--- src/rtl/fsk_nco_modulator_if.sv ---
// Bit-stream handshake between the framing logic and the FSK modulator.
//   bit_data  : bit to transmit (producer -> modulator)
//   bit_valid : bit_data is valid (producer -> modulator)
//   bit_ready : modulator FIFO can accept a bit (modulator -> producer)
// Modports:
//   master : the bit producer (framing logic or testbench)
//   slave  : the modulator
interface fsk_nco_modulator_if;
  logic bit_data;
  logic bit_valid;
  logic bit_ready;

  modport master (
    output bit_data,
    output bit_valid,
    input  bit_ready
  );

  modport slave (
    input  bit_data,
    input  bit_valid,
    output bit_ready
  );
endinterface

--- src/rtl/fsk_nco_modulator.sv ---
// Binary FSK modulator: queues serial bits in a small FIFO and holds each bit
// for SAMPLES_PER_BIT sample ticks. A phase-accumulator NCO drives a full-wave
// sine LUT and produces offset-binary samples. The phase runs continuously
// across bit boundaries and tone changes. The mark tone is sent when idle.
// Ports:
//   clk            : clock
//   reset          : asynchronous, active-low reset
//   i_clr          : synchronous soft clear, same effect as reset
//   i_sample_en    : one-clk sample tick
//   i_inc_space    : phase increment for bit 0
//   i_inc_mark     : phase increment for bit 1 and idle
//   bit_if         : bit stream handshake (slave side)
//   o_sample       : sine sample, offset binary
//   o_sample_valid : one-clk pulse, sample updated this cycle
//   o_busy         : a bit is being sent or the FIFO is non-empty
//   o_underrun     : one-clk pulse, bit stream ended with the FIFO empty
module fsk_nco_modulator #(
  parameter int OUT_W           = 8,
  parameter int PHASE_W         = 16,
  parameter int LUT_AW          = 5,
  parameter int SAMPLES_PER_BIT = 32,
  parameter int FIFO_DEPTH      = 4
) (
  input  logic                  clk,
  input  logic                  reset,
  input  logic                  i_clr,
  input  logic                  i_sample_en,
  input  logic [PHASE_W-1:0]    i_inc_space,
  input  logic [PHASE_W-1:0]    i_inc_mark,
  fsk_nco_modulator_if.slave    bit_if,
  output logic [OUT_W-1:0]      o_sample,
  output logic                  o_sample_valid,
  output logic                  o_busy,
  output logic                  o_underrun
);

  localparam int LUT_N = 1 << LUT_AW;
  localparam int MID   = 1 << (OUT_W - 1);
  localparam int PTR_W = $clog2(FIFO_DEPTH);
  localparam int CNT_W = $clog2(FIFO_DEPTH + 1);
  localparam int BC_W  = $clog2(SAMPLES_PER_BIT + 1);

  localparam logic [0:0] IDLE = 1'b0;
  localparam logic [0:0] DATA = 1'b1;

  // Sine table built at elaboration, rounding half away from zero.
  logic [OUT_W-1:0] w_lut [LUT_N];

  for (genvar k = 0; k < LUT_N; k++) begin : g_lut
    localparam real ANG = 2.0 * 3.14159265358979323846 * real'(k) / real'(LUT_N);
    localparam real AMP = real'(MID - 1) * $sin(ANG);
    localparam int  RND = (AMP >= 0.0) ? $rtoi(AMP + 0.5) : -$rtoi(0.5 - AMP);
    assign w_lut[k] = OUT_W'(MID + RND);
  end

  logic [PHASE_W-1:0] r_phase;
  logic [0:0]         r_state;
  logic [BC_W-1:0]    r_cnt;
  logic               r_cur_bit;
  logic               r_mem [FIFO_DEPTH];
  logic [PTR_W-1:0]   r_wr_ptr;
  logic [PTR_W-1:0]   r_rd_ptr;
  logic [CNT_W-1:0]   r_count;
  logic               r_ready;
  logic [OUT_W-1:0]   r_sample;
  logic               r_sample_valid;
  logic               r_busy;
  logic               r_underrun;

  logic               w_empty;
  logic               w_push;
  logic               w_bit_end;
  logic               w_pop;
  logic               w_tone;
  logic [0:0]         w_state_next;
  logic [CNT_W-1:0]   w_count_next;
  logic [LUT_AW-1:0]  w_addr;

  assign w_empty   = (r_count == '0);
  assign w_push    = bit_if.bit_valid && r_ready;
  assign w_bit_end = (r_state == IDLE) || (r_cnt == BC_W'(SAMPLES_PER_BIT));
  assign w_pop     = i_sample_en && w_bit_end && !w_empty;
  assign w_addr    = r_phase[PHASE_W-1 -: LUT_AW];

  // At a bit boundary the tone comes from the FIFO head, or mark when empty.
  always_comb begin
    w_tone       = r_cur_bit;
    w_state_next = r_state;
    if (i_sample_en && w_bit_end) begin
      w_tone       = w_empty ? 1'b1 : r_mem[r_rd_ptr];
      w_state_next = w_empty ? IDLE : DATA;
    end
  end

  always_comb begin
    w_count_next = r_count;
    case ({w_push, w_pop})
      2'b10:   w_count_next = r_count + 1'b1;
      2'b01:   w_count_next = r_count - 1'b1;
      default: w_count_next = r_count;
    endcase
  end

  always_ff @(posedge clk or negedge reset) begin
    if (!reset) begin
      r_phase        <= '0;
      r_state        <= IDLE;
      r_cnt          <= '0;
      r_cur_bit      <= 1'b0;
      r_wr_ptr       <= '0;
      r_rd_ptr       <= '0;
      r_count        <= '0;
      r_ready        <= 1'b1;
      r_sample       <= OUT_W'(MID);
      r_sample_valid <= 1'b0;
      r_busy         <= 1'b0;
      r_underrun     <= 1'b0;
      for (int i = 0; i < FIFO_DEPTH; i++) r_mem[i] <= 1'b0;
    end else if (i_clr) begin
      r_phase        <= '0;
      r_state        <= IDLE;
      r_cnt          <= '0;
      r_cur_bit      <= 1'b0;
      r_wr_ptr       <= '0;
      r_rd_ptr       <= '0;
      r_count        <= '0;
      r_ready        <= 1'b1;
      r_sample       <= OUT_W'(MID);
      r_sample_valid <= 1'b0;
      r_busy         <= 1'b0;
      r_underrun     <= 1'b0;
    end else begin
      if (w_push) begin
        r_mem[r_wr_ptr] <= bit_if.bit_data;
        r_wr_ptr        <= r_wr_ptr + 1'b1;
      end
      if (w_pop) begin
        r_cur_bit <= r_mem[r_rd_ptr];
        r_rd_ptr  <= r_rd_ptr + 1'b1;
      end
      r_count        <= w_count_next;
      r_ready        <= (w_count_next != CNT_W'(FIFO_DEPTH));
      r_busy         <= (w_state_next == DATA) || (w_count_next != '0);
      r_state        <= w_state_next;
      r_sample_valid <= i_sample_en;
      r_underrun     <= i_sample_en && w_bit_end && w_empty && (r_state == DATA);
      if (i_sample_en) begin
        // Sample uses the pre-increment phase.
        r_sample <= w_lut[w_addr];
        r_phase  <= r_phase + (w_tone ? i_inc_mark : i_inc_space);
        if (!w_bit_end)   r_cnt <= r_cnt + 1'b1;
        else if (w_empty) r_cnt <= '0;
        else              r_cnt <= BC_W'(1);
      end
    end
  end

  assign bit_if.bit_ready = r_ready;
  assign o_sample         = r_sample;
  assign o_sample_valid   = r_sample_valid;
  assign o_busy           = r_busy;
  assign o_underrun       = r_underrun;

endmodule

--- src/flat_wrapper.sv ---
// flat-port wrapper written by rule: the top's interface ports become plain ports
module fsk_nco_modulator_flat 
#(
  parameter int OUT_W           = 8,
  parameter int PHASE_W         = 16,
  parameter int LUT_AW          = 5,
  parameter int SAMPLES_PER_BIT = 32,
  parameter int FIFO_DEPTH      = 4
)
  (clk, reset, i_clr, i_sample_en, i_inc_space, i_inc_mark, o_sample, o_sample_valid, o_busy, o_underrun, bit_if_bit_data, bit_if_bit_valid, bit_if_bit_ready);
  fsk_nco_modulator_if bit_if_i ();
  input  logic clk;
  input  logic reset;
  input  logic i_clr;
  input  logic i_sample_en;
  input  logic [PHASE_W-1:0] i_inc_space;
  input  logic [PHASE_W-1:0] i_inc_mark;
  output logic [OUT_W-1:0] o_sample;
  output logic o_sample_valid;
  output logic o_busy;
  output logic o_underrun;
  input wire logic [$bits(bit_if_i.bit_data)-1:0] bit_if_bit_data;
  input wire logic [$bits(bit_if_i.bit_valid)-1:0] bit_if_bit_valid;
  output wire logic [$bits(bit_if_i.bit_ready)-1:0] bit_if_bit_ready;
  assign bit_if_i.bit_data = bit_if_bit_data;
  assign bit_if_i.bit_valid = bit_if_bit_valid;
  assign bit_if_bit_ready = bit_if_i.bit_ready;
  fsk_nco_modulator #(.OUT_W(OUT_W), .PHASE_W(PHASE_W), .LUT_AW(LUT_AW), .SAMPLES_PER_BIT(SAMPLES_PER_BIT), .FIFO_DEPTH(FIFO_DEPTH)) u_core (.clk(clk), .reset(reset), .i_clr(i_clr), .i_sample_en(i_sample_en), .i_inc_space(i_inc_space), .i_inc_mark(i_inc_mark), .bit_if(bit_if_i), .o_sample(o_sample), .o_sample_valid(o_sample_valid), .o_busy(o_busy), .o_underrun(o_underrun));
endmodule
--- config.mk ---
export PLATFORM = asap7
export DESIGN_NAME = fsk_nco_modulator_flat
export DESIGN_NICKNAME = d
export VERILOG_FILES = /design/src/rtl/fsk_nco_modulator_if.sv /design/src/rtl/fsk_nco_modulator.sv /design/src/flat_wrapper.sv
export SDC_FILE = /design/constraint.sdc
export NUM_CORES = 1
export LEC_CHECK = 0
export ABC_CLOCK_PERIOD_IN_PS = 621
export BUFFER_PORTS_ARGS = -buffer_cell BUFx2_ASAP7_75t_R
export CORE_ASPECT_RATIO = 0.5
export CORE_UTILIZATION = 62
export CORNER = TC
export CTS_BUF_LIST = BUFx4_ASAP7_75t_R BUFx8_ASAP7_75t_R
export DETAILED_ROUTE_END_ITERATION = 12
export GPL_ROUTABILITY_DRIVEN = 0
export PLACE_DENSITY_LB_ADDON = 0.25
export SYNTH_ARGS = -nofsm -noshare
export SYNTH_HDL_FRONTEND = slang
export SYNTH_SLANG_ARGS = --single-unit
--- constraint.sdc ---
# times in ps, capacitances in fF
create_clock -name clk -period 621 [get_ports clk]
set_clock_uncertainty 20 [all_clocks]
set_input_delay 62.1 -clock clk [delete_from_list [all_inputs] [get_ports clk]]
set_output_delay 62.1 -clock clk [all_outputs]
set_load 3 [all_outputs]
# After elaboration in Yosys (flattened, before gate mapping)
# Memory sizes are Yosys's and may differ from the RTL's.
# Index checks and enable logic that the tools add are counted.
[op_classes] eq_ne=4 n_bitwise=5 mux=34 reduce_logical=15 order_cmp=4 addsub=6
[op_table] cell="16-bit two-way mux" count=3
[op_table] cell="8-bit two-way mux" count=4
[op_table] cell="6-bit two-way mux" count=3
[op_table] cell="16-bit adder" count=1
[op_table] cell="1-bit two-way mux" count=15
[op_table] cell="2-bit two-way mux" count=4
[op_table] cell="6-bit by 1-bit adder with 6-bit output (second input constant)" count=1
[op_table] cell="6-bit equality test (second input constant)" count=1
[op_table] cell="3-bit greater-or-equal comparator (second input constant)" count=2
[op_table] cell="6-bit greater-or-equal comparator (second input constant)" count=1
[op_table] cell="1-bit logical AND" count=6
[op_table] cell="2-bit NOT with 3-bit output" count=2
[op_table] cell="5-bit NOT with 6-bit output" count=1
[op_table] cell="3-bit case mux with 2 select lines" count=1
[op_table] cell="2-bit nonzero test" count=3
[op_table] cell="2-bit by 1-bit adder with 2-bit output (second input constant)" count=2
[op_table] cell="4-bit bitwise mux" count=1
[op_table] cell="3-bit by 1-bit adder with 3-bit output (second input constant)" count=1
[op_table] cell="3-bit zero test" count=1
[op_table] cell="3-bit by 1-bit less-than comparator with 1-bit output (second input constant)" count=1
[op_table] cell="3-bit two-way mux" count=1
[op_table] cell="3-bit != test (second input constant)" count=1
[op_table] cell="3-bit nonzero test" count=1
[op_table] cell="3-bit by 1-bit subtractor with 3-bit output (second input constant)" count=1
[op_table] cell="other kinds (8)" count=10
[totals] wordCells=85 mem_bits_ro=256 mem_count=1 ff_bits=47 inputBits=38
[mem_list] memory="(no name shown)" depth=32 word_bits=8 rd=1 rd_clocked_by_memory_dff=0 wr=0 line_no="fsk_nco_modulator.sv:149" source="r_sample <= w_lut[w_addr];"

# Longest topological paths before layout
# Gate-level depths: netlist (run 1).
[depth] ltp_word=10 depth_mapped=14

# Worst setup path after synthesis (run 1)
# No wires, ideal clock.
[synth_timing] path_type="register -> register" startpoint="register u_core.r_cnt[0]" endpoint="register u_core.r_phase[12]" slack_ps=99.9 stages_incl_launch_ff=15 synth_period_minus_slack_ps=521.1 arrival_ps=493.0 cell_sequence="DFFASRHQNx1 > AND2x2 > AND5x1 > OR3x1 > BUFx2 > OA211x2 > AOI21x1 > FAx1 > OR5x1 > AO31x2 > AOI21x1 > OA211x2 > OA31x2 > XNOR2x2 > AND2x2"
[synth_between] elab_chain_cells=8
[synth_lines] item="from (decl)" line_no="fsk_nco_modulator.sv:58" source="logic [BC_W-1:0] r_cnt;"
[synth_lines] item="from (signal assigned)" line_no="fsk_nco_modulator.sv:151" source="if (!w_bit_end) r_cnt <= r_cnt + 1'b1;"
[synth_lines] item="6-bit equality test" line_no="fsk_nco_modulator.sv:81" source="assign w_bit_end = (r_state == IDLE) || (r_cnt == BC_W'(SAMPLES_PER_BIT));"
[synth_lines] item="1-bit logical OR" line_no="fsk_nco_modulator.sv:81"
[synth_lines] item="1-bit logical AND" line_no="fsk_nco_modulator.sv:89" source="if (i_sample_en && w_bit_end) begin"
[synth_lines] item="1-bit two-way mux" line_no="fsk_nco_modulator.sv:89"
[synth_lines] item="16-bit two-way mux" line_no="fsk_nco_modulator.sv:150" source="r_phase <= r_phase + (w_tone ? i_inc_mark : i_inc_space);"
[synth_lines] item="16-bit adder" line_no="fsk_nco_modulator.sv:150"
[synth_lines] item="16-bit two-way mux" line_no="fsk_nco_modulator.sv:147" source="if (i_sample_en) begin"
[synth_lines] item="16-bit two-way mux" line_no="fsk_nco_modulator.sv:119" source="end else if (i_clr) begin"
[synth_lines] item="to (signal assigned)" line_no="fsk_nco_modulator.sv:150"
[synth_lines] item="to (decl)" line_no="fsk_nco_modulator.sv:56" source="logic [PHASE_W-1:0] r_phase;"
# No other way between the ends. The select of a mux whose other input is x is not followed.
# A chain may end at the register's enable or synchronous reset.

# Worst setup path in the final report (run 1)
[layout_timing] startpoint="register u_core.r_rd_ptr[1]" endpoint="register u_core.r_phase[15]"
[layout_between] elab_chain_cells=10
[layout_lines] item="from (decl)" line_no="fsk_nco_modulator.sv:62" source="logic [PTR_W-1:0] r_rd_ptr;"
[layout_lines] item="from (signal assigned)" line_no="fsk_nco_modulator.sv:139" source="r_rd_ptr <= r_rd_ptr + 1'b1;"
[layout_lines] item="2-bit NOT with 3-bit output (implied by the code)" line_no="fsk_nco_modulator.sv:90" source="w_tone = w_empty ? 1'b1 : r_mem[r_rd_ptr];"
[layout_lines] item="1-bit binary-select mux with 2-bit select" line_no="fsk_nco_modulator.sv:90"
[layout_lines] item="1-bit two-way mux (implied by the code) (2 in a row)" line_no="fsk_nco_modulator.sv:90"
[layout_lines] item="1-bit two-way mux" line_no="fsk_nco_modulator.sv:90"
[layout_lines] item="1-bit two-way mux" line_no="fsk_nco_modulator.sv:89"
[layout_lines] item="16-bit two-way mux" line_no="fsk_nco_modulator.sv:150"
[layout_lines] item="16-bit adder" line_no="fsk_nco_modulator.sv:150"
[layout_lines] item="16-bit two-way mux" line_no="fsk_nco_modulator.sv:147"
[layout_lines] item="16-bit two-way mux" line_no="fsk_nco_modulator.sv:119"
# No other way between the ends. The select of a mux whose other input is x is not followed.

==> run summary, run 1 <==
Status: complete, no violations
Synthesized cell area: 79.8 um2
Cell Chain, Critical Path: NAND2x1, OA211x2, AO221x2, OA211x2, OR5x1, OR4x1, OR4x1, AO211x2, AND3x1, AO21x1, OR4x1
Vias in the first global route: 5954
TritonCTS clock tree: built
Max VDD drop: 3.70 mV
Die width: 18.0 um
P_int: 414 uW
Number of synthesized register bits: 47
P&R area growth vs syn: 7.97%
Seq pwr share: 17.8%
Overflow after GRT: 0
Crit path buf inv count: 0
Nets: 799
# DRC: 0
Final setup fails: 0
Switching Fraction: 48.1%
Wirelength per Cell: 2.18 um
Min Tclk post-route: 562 ps
Core ar.: 125 um2
GRT Max-Usage Layer: M2
First-pass GRT wire length: 2790 um
Endpoints failing hold: 0
1st-pass router iterations: 4
Clock root buffer master: BUFx4
Sw Pwr: 383 uW
Most used flip-flop cell after synthesis: DFFASRHQNx1
Combinational share of power: 75.3%
Setup crit end kind: register
CP dominant cell by count: OR4x1
Worst Max-Slew Pin Slew: 161 ps
Post-synth ARST share: 100%
Final Hold Slack: 3.41 ps
Relative slew margins: 49.7%
Syn avg cell area: 0.116 um2
PortBufs: 49
Hpwl dp: 1290 um
Worst-skew pair later-pin latency: 60 ps
Crit path kind: register to register
M2 GRT Util: 28.5%
Gr usage total: 11.8%
Detailed Route Iter0 Violations: 198
Final worst slack: 59.5 ps
Leak: 0.0668 uW
Syn Inst Count: 687
Pins Over Slew Limit: 0
Fin crit share: 90.4%
Core Rows: 29
Antenna fix cells: 0
Post-Place Worst Slack: 57.7 ps
Synth cell types: 39
Clk slew on worst S/H paths: 31 ps
CTS Buffer Depth: 2
Post-CTS Setup Inserts: 0
Worst Path Required: 658 ps
Flip-flop and latch area: 17.8 um2
Top cells by area, synth: DFFASRHQNx1 (22%), OA211x2 (6.1%), AND3x1 (5.8%), AND2x2 (5.7%), AND4x1 (5.2%)
Multi-input combinational cell area: 54.9 um2
Critical path's slowest cell: DFFASRHQNx1
CTS sink cnt: 47
Largest net degree at the start of global routing: 33
Synth top area share: 22.3%
Die H: 10.0 um
Max stage delay on crit path: 80 ps
Unrepaired setup endpoints after global routing: false
Share of cells above drive strength 1: 35.3%
DR vias/cell: 8.34
Post-Route WL: 1790 um
Sequential area share after synthesis: 22.3%
CTS Buf Count: 5
Startpoint types: register
Die area: 181 um2
Synth warn: 1
Initial Util: 63.7%
Setup TNS: 0 ps
Hold buffer count at cts: 0
Clock H-tree levels: 2
Fill count: 704
M3 Use GR: 23.7%
Fmax: 1780 MHz
# resized after CTS: 0
CP delay by family, top: compound AO/OA/AOI/OAI gates
Routed Antenna Nets: 0
Clock power share: 6.9%
Worst hold path type: input pin to register
Max-capacitance violation count: 0
Synth area leader: DFFASRHQNx1
CP Max Fanout: 32
IO Pins: 50
M4 Use GR: 2.97%
CP arrival: 599 ps
DR vias: 6828
Pwr/cell area: 9250 nW/um2
-- worst paths after layout --
check                                   start               endpoint  slack (ps)  cells after the start
max                        u_core.r_rd_ptr[1]     u_core.r_phase[15]          59                     11
min                           bit_if_bit_data        u_core.r_mem[3]           3                      2
max in group asynchronous               reset         u_core.r_state         477                      2
max reg2reg                u_core.r_rd_ptr[1]     u_core.r_phase[15]          59                     11
min in group asynchronous               reset  u_core.o_sample_valid           6                      1
min reg2reg                u_core.o_sample[6]     u_core.o_sample[6]          35                      1
-- cells in the mapped netlist (2+ instances only) --
master / number
DFFASRHQNx1: 47
OA31x2: 2
NOR2x1: 16
MAJx2: 13
AND2x2: 52
OR4x1: 14
AO221x1: 5
AO32x1: 5
OA221x2: 2
OR3x1: 30
XNOR2x2: 16
OAI21x1: 12
AND4x1: 41
AO21x1: 39
XOR2x2: 7
BUFx2: 47
AO22x1: 3
AO211x2: 7
AND5x1: 4
AO31x2: 2
OA211x2: 42
AOI21x1: 17
AND3x1: 53
NAND3x1: 2
INVx1: 76
OR2x2: 14
AOI211x1: 3
OR5x1: 27
NOR3x1: 2
OA21x2: 33
OAI22x1: 2
NAND2x1: 45
-- power by group through the flow --
stage               sequential [uW]  clock, uW  combinational, uW
CTS                             141       55.5                594
detailed placement              144          0                592
global placement                143          0                589
global route                    143       57.9                620
finish                          141       55.2                600
floorplan                       137          0                535
-- sequential cells by signal, summed over array words and instances (netlist names) --
| signal | flops |
|---|---|
| u_core.bit_if.bit_ready | 1 |
| u_core.o_busy | 1 |
| u_core.o_sample | 8 |
| u_core.o_sample_valid | 1 |
| u_core.o_underrun | 1 |
| u_core.r_cnt | 6 |
| u_core.r_count | 3 |
| u_core.r_cur_bit | 1 |
| u_core.r_mem | 4 |
| u_core.r_phase | 16 |
| u_core.r_rd_ptr | 2 |
| u_core.r_state | 1 |
| u_core.r_wr_ptr | 2 |
-- logic make-up (layout without fill, tap and decap cells) --
group / after synthesis / after routing / synth area share (%)
buffers and inverters: 125 / 153 / 8.75
AOI/OAI and AO/OA: 177 / 177 / 26.4
DFF: 47 / 47 / 22.3
other: 1 / 47 / 0.0548
adders and majority gates: 14 / 14 / 2.39
and+or+nand+nor: 300 / 300 / 35.4
xor gates and xnor gates: 23 / 23 / 4.62
-- cells in the final DEF, fill, tap and decap left out, types with 14 or more instances in the layout --
master and instances:
AND2x2 52, AND3x1 53, AND4x1 41, AO21x1 39, AOI21x1 17, BUFx2 49, BUFx3 18, DFFASRHQNx1 47
INVx1 76, NAND2x1 45, NOR2x1 16, OA211x2 42, OA21x2 33, OR2x2 14, OR3x1 30, OR4x1 14
OR5x1 27, TIEHIx1 47, XNOR2x2 16
-- per-layer routing --
layer / vias up / wire length [um]
M4: 52 / 247
M5: 0 / 46
M7: - / 0
M1: 2601 / -
M2: 3646 / 643
M3: 529 / 849
M6: 0 / 0
-- final cells by class --
cell class,count,area share [%]
clock inverters,2,0.220
clock buffers,6,0.796
multi-input cells,514,63.8
tie cells,47,2.39
well taps,58,1.96
inverters,76,3.86
flip-flops and latches,47,20.7
repair buffers,69,6.31
-- stage by stage --
| step | util (%) | cells | cell area (um2) | power, uW |
|---|---|---|---|---|
| after floorplan | - | 733 | 81.8 | 672 |
| after global placement | 68.1 | 811 | 85.3 | 732 |
| after detailed placement | 68.1 | 811 | 85.3 | 735 |
| after CTS | 68.8 | 819 | 86.1 | 791 |
| after global routing | 68.8 | 819 | 86.1 | 822 |
| final | 68.8 | 819 | 86.1 | 796 |
No activity file was read; power rests on OpenSTA's default activity.
==> inputs of run 2 (changes only) <==
--- a/config.mk
+++ b/config.mk
@@ -8,7 +8,7 @@
 export ABC_CLOCK_PERIOD_IN_PS = 621
 export BUFFER_PORTS_ARGS = -buffer_cell BUFx2_ASAP7_75t_R
 export CORE_ASPECT_RATIO = 0.5
-export CORE_UTILIZATION = 62
+export CORE_UTILIZATION = 60
 export CORNER = TC
 export CTS_BUF_LIST = BUFx4_ASAP7_75t_R BUFx8_ASAP7_75t_R
 export DETAILED_ROUTE_END_ITERATION = 12
==> run 2 against run 1 <==
Largest power group unchanged. Wire length increased by 3.8%. First-iteration DRC count fell by 13%. Highest routed layer unchanged. Maximum frequency decreased by 2.3%. Via count increased by 0.40%. Global-route usage grew 0.32 points. Sequential share of layout area rose by 0.053 points.
==> run summary, run 2 (synthesis results as in run 1) <==
Status: complete, no violations (unchanged)
Worst hold path type: input pin to register (unchanged)
Gr usage total: 12.1% (was 11.8%)
CTS sink cnt: 47 (unchanged)
Wirelength per Cell: 2.27 um (was 2.18 um)
Seq pwr share: 17.9% (was 17.8%)
Die H: 10.2 um (was 10.0 um)
Commonest non-fill, non-tap cell in the layout: INVx1 (unchanged)
Largest register by flop count: u_core.r_phase (unchanged)
Routed Antenna Nets: 0 (unchanged)
Post-Route WL: 1860 um (was 1790 um)
Die area: 186 um2 (was 181 um2)
Endpoint, Worst Hold: u_core.r_mem[3] (unchanged)
Vias in the first global route: 6209 (was 5954)
Combinational share of power: 75.8% (was 75.3%)
Reg2reg setup slack: 46 ps (was 59 ps)
Nets: 798 (was 799)
Clock power share: 6.3% (was 6.9%)
PortBufs: 49 (unchanged)
Fin area: 85.9 um2 (was 86.1 um2)
Overflow after GRT: 0 (unchanged)
Worst Max-Slew Pin Slew: 179 ps (was 161 ps)
# DRC: 0 (unchanged)
1st-pass router iterations: 4 (unchanged)
CTS Buf Count: 5 (unchanged)
Share of cells above drive strength 1: 35.3% (about the same)
Fin crit share: 92.6% (was 90.4%)
Cells on worst reg2reg path: 11 (unchanged)
Clock root buffer master: BUFx4 (unchanged)
DP Area: 85.2 um2 (was 85.3 um2)
Endpoints failing hold: 0 (unchanged)
Sw Pwr: 384 uW (was 383 uW)
RR Endpoint: u_core.r_phase[13] (was u_core.r_phase[15])
Hpwl dp: 1350 um (was 1290 um)
Min Tclk post-route: 575 ps (was 562 ps)
Max-capacitance violation count: 0 (unchanged)
Leak: 0.0665 uW (was 0.0668 uW)
Setup crit end kind: register (unchanged)
Wl on M2: 650 um (was 643 um)
Hold buffer count at cts: 0 (unchanged)
# resized after CTS: 0 (unchanged)
Unrepaired setup endpoints after global routing: false (unchanged)
DR vias/cell: 8.38 (was 8.34)
M3 Routed Length: 901 um (was 849 um)
P&R area growth vs syn: 7.69% (was 7.97%)
Pwr/cell area: 9190 nW/um2 (was 9250 nW/um2)
Post-Place Worst Slack: 48.5 ps (was 57.7 ps)
DR vias: 6855 (was 6828)
Fill count: 713 (was 704)
P_int: 406 uW (was 414 uW)
Fmax: 1740 MHz (was 1780 MHz)
CP Max Fanout: 19 (was 32)
Largest net degree at the start of global routing: 39 (was 33)
Post-CTS Setup Inserts: 0 (unchanged)
Hold path startpoint: bit_if_bit_data (unchanged)
Crit path kind: register to register (unchanged)
Most frequent cells in the layout: INVx1 (76), AND3x1 (53), AND2x2 (52) (unchanged)
Critical R2R Launch: u_core.r_state (was u_core.r_rd_ptr[1])
Initial Util: 62.7% (was 63.7%)
Max VDD drop: 3.76 mV (was 3.70 mV)
Core Rows: 29 (unchanged)
Final setup fails: 0 (unchanged)
Switching Fraction: 48.6% (was 48.1%)
Worst-skew pair later-pin latency: 61 ps (was 60 ps)
Number of flip-flops in the largest register: 16 (unchanged)
Die width: 18.3 um (was 18.0 um)
Worst Path Required: 657 ps (was 658 ps)
CP arrival: 611 ps (was 599 ps)
IO Pins: 50 (unchanged)
Startpoint types: register (unchanged)
Relative slew margins: 44.1% (was 49.7%)
Final worst slack: 46.2 ps (was 59.5 ps)
Setup TNS: 0 ps (unchanged)
Hold Path Stages: 2 (unchanged)
M4 WL: 257 um (was 247 um)
CTS Buffer Depth: 2 (unchanged)
Clock H-tree levels: 2 (unchanged)
Detailed Route Iter0 Violations: 173 (was 198)
TritonCTS clock tree: built (unchanged)
Pins Over Slew Limit: 0 (unchanged)
Clk slew on worst S/H paths: 31 ps (about the same)
First-pass GRT wire length: 2950 um (was 2790 um)
Antenna fix cells: 0 (unchanged)
Core ar.: 127 um2 (was 125 um2)
[run 2: changes by cell type in the layout (fill, tap and decap cells not counted), sizes merged]
cell,change
BUF,-2
INV,+1
[run 2: worst max path at each step]
stage	end	cells after the start	startpoint	slack [ps]
floorplan	u_core.r_phase[12]	14	u_core.r_cnt[0]	100
global placement	u_core.r_phase[12]	14	i_sample_en	56
detailed placement	u_core.r_phase[12]	14	i_sample_en	48
CTS	u_core.r_phase[15]	11	u_core.r_state	55
global route	u_core.r_phase[13]	11	u_core.r_state	36
finish	u_core.r_phase[13]	11	u_core.r_state	46
[run 2: metrics by stage]
stage	hold WS [ps]	std cells	total power (uW)	util, %
final	3.98	818	790	67.5
after global routing	2.99	818	817	67.5
after CTS	4.03	818	785	67.5
after detailed placement	37.1	810	735	66.9
after global placement	36.3	810	729	66.9
after floorplan	15.4	733	672	-
[run 2: area by class of cell]
type,count,area (um2),area share (%)
Clock buffer,5,0.510,0.594
Clock inverter,3,0.233,0.272
Inverter,76,3.32,3.87
Multi-Input combinational cell,514,54.9,63.9
Sequential cell,47,17.8,20.7
Tap cell,58,1.69,1.97
Tie cell,47,2.06,2.39
Timing Repair Buffer,68,5.35,6.23
[run 2: power groups by stage]
stage | logic, uW | clock network [uW] | registers [uW]
3_3_place_gp | 586 | 0 | 143
3_5_place_dp | 592 | 0 | 143
6_report | 599 | 49.7 | 141
4_1_cts | 593 | 50.4 | 141
2_1_floorplan | 535 | 0 | 137
5_1_grt | 621 | 52.3 | 144
[run 2: per-layer routing]
| metal | share of wire [%] | vias to the layer above | track usage (%) |
|---|---|---|---|
| M5 | 2.5 | 0 | 1.94 |
| M3 | 49 | 542 | 24.9 |
| M6 | 0 | 0 | 0 |
| M2 | 35 | 3663 | 28.8 |
| M1 | - | 2599 | - |
| M7 | 0 | - | 0 |
| M4 | 14 | 51 | 2.79 |
[run 2: critical path, stage by stage, from the launching register on]
cell	delay, ps
DFFASRHQNx1	85
NAND2x1	58
NAND2x1	55
BUFx6f	42
OA211x2	43
OR5x1	68
OR2x2	37
OA221x2	37
OA21x2	20
AO21x1	31
OA221x2	41
OR3x1	27
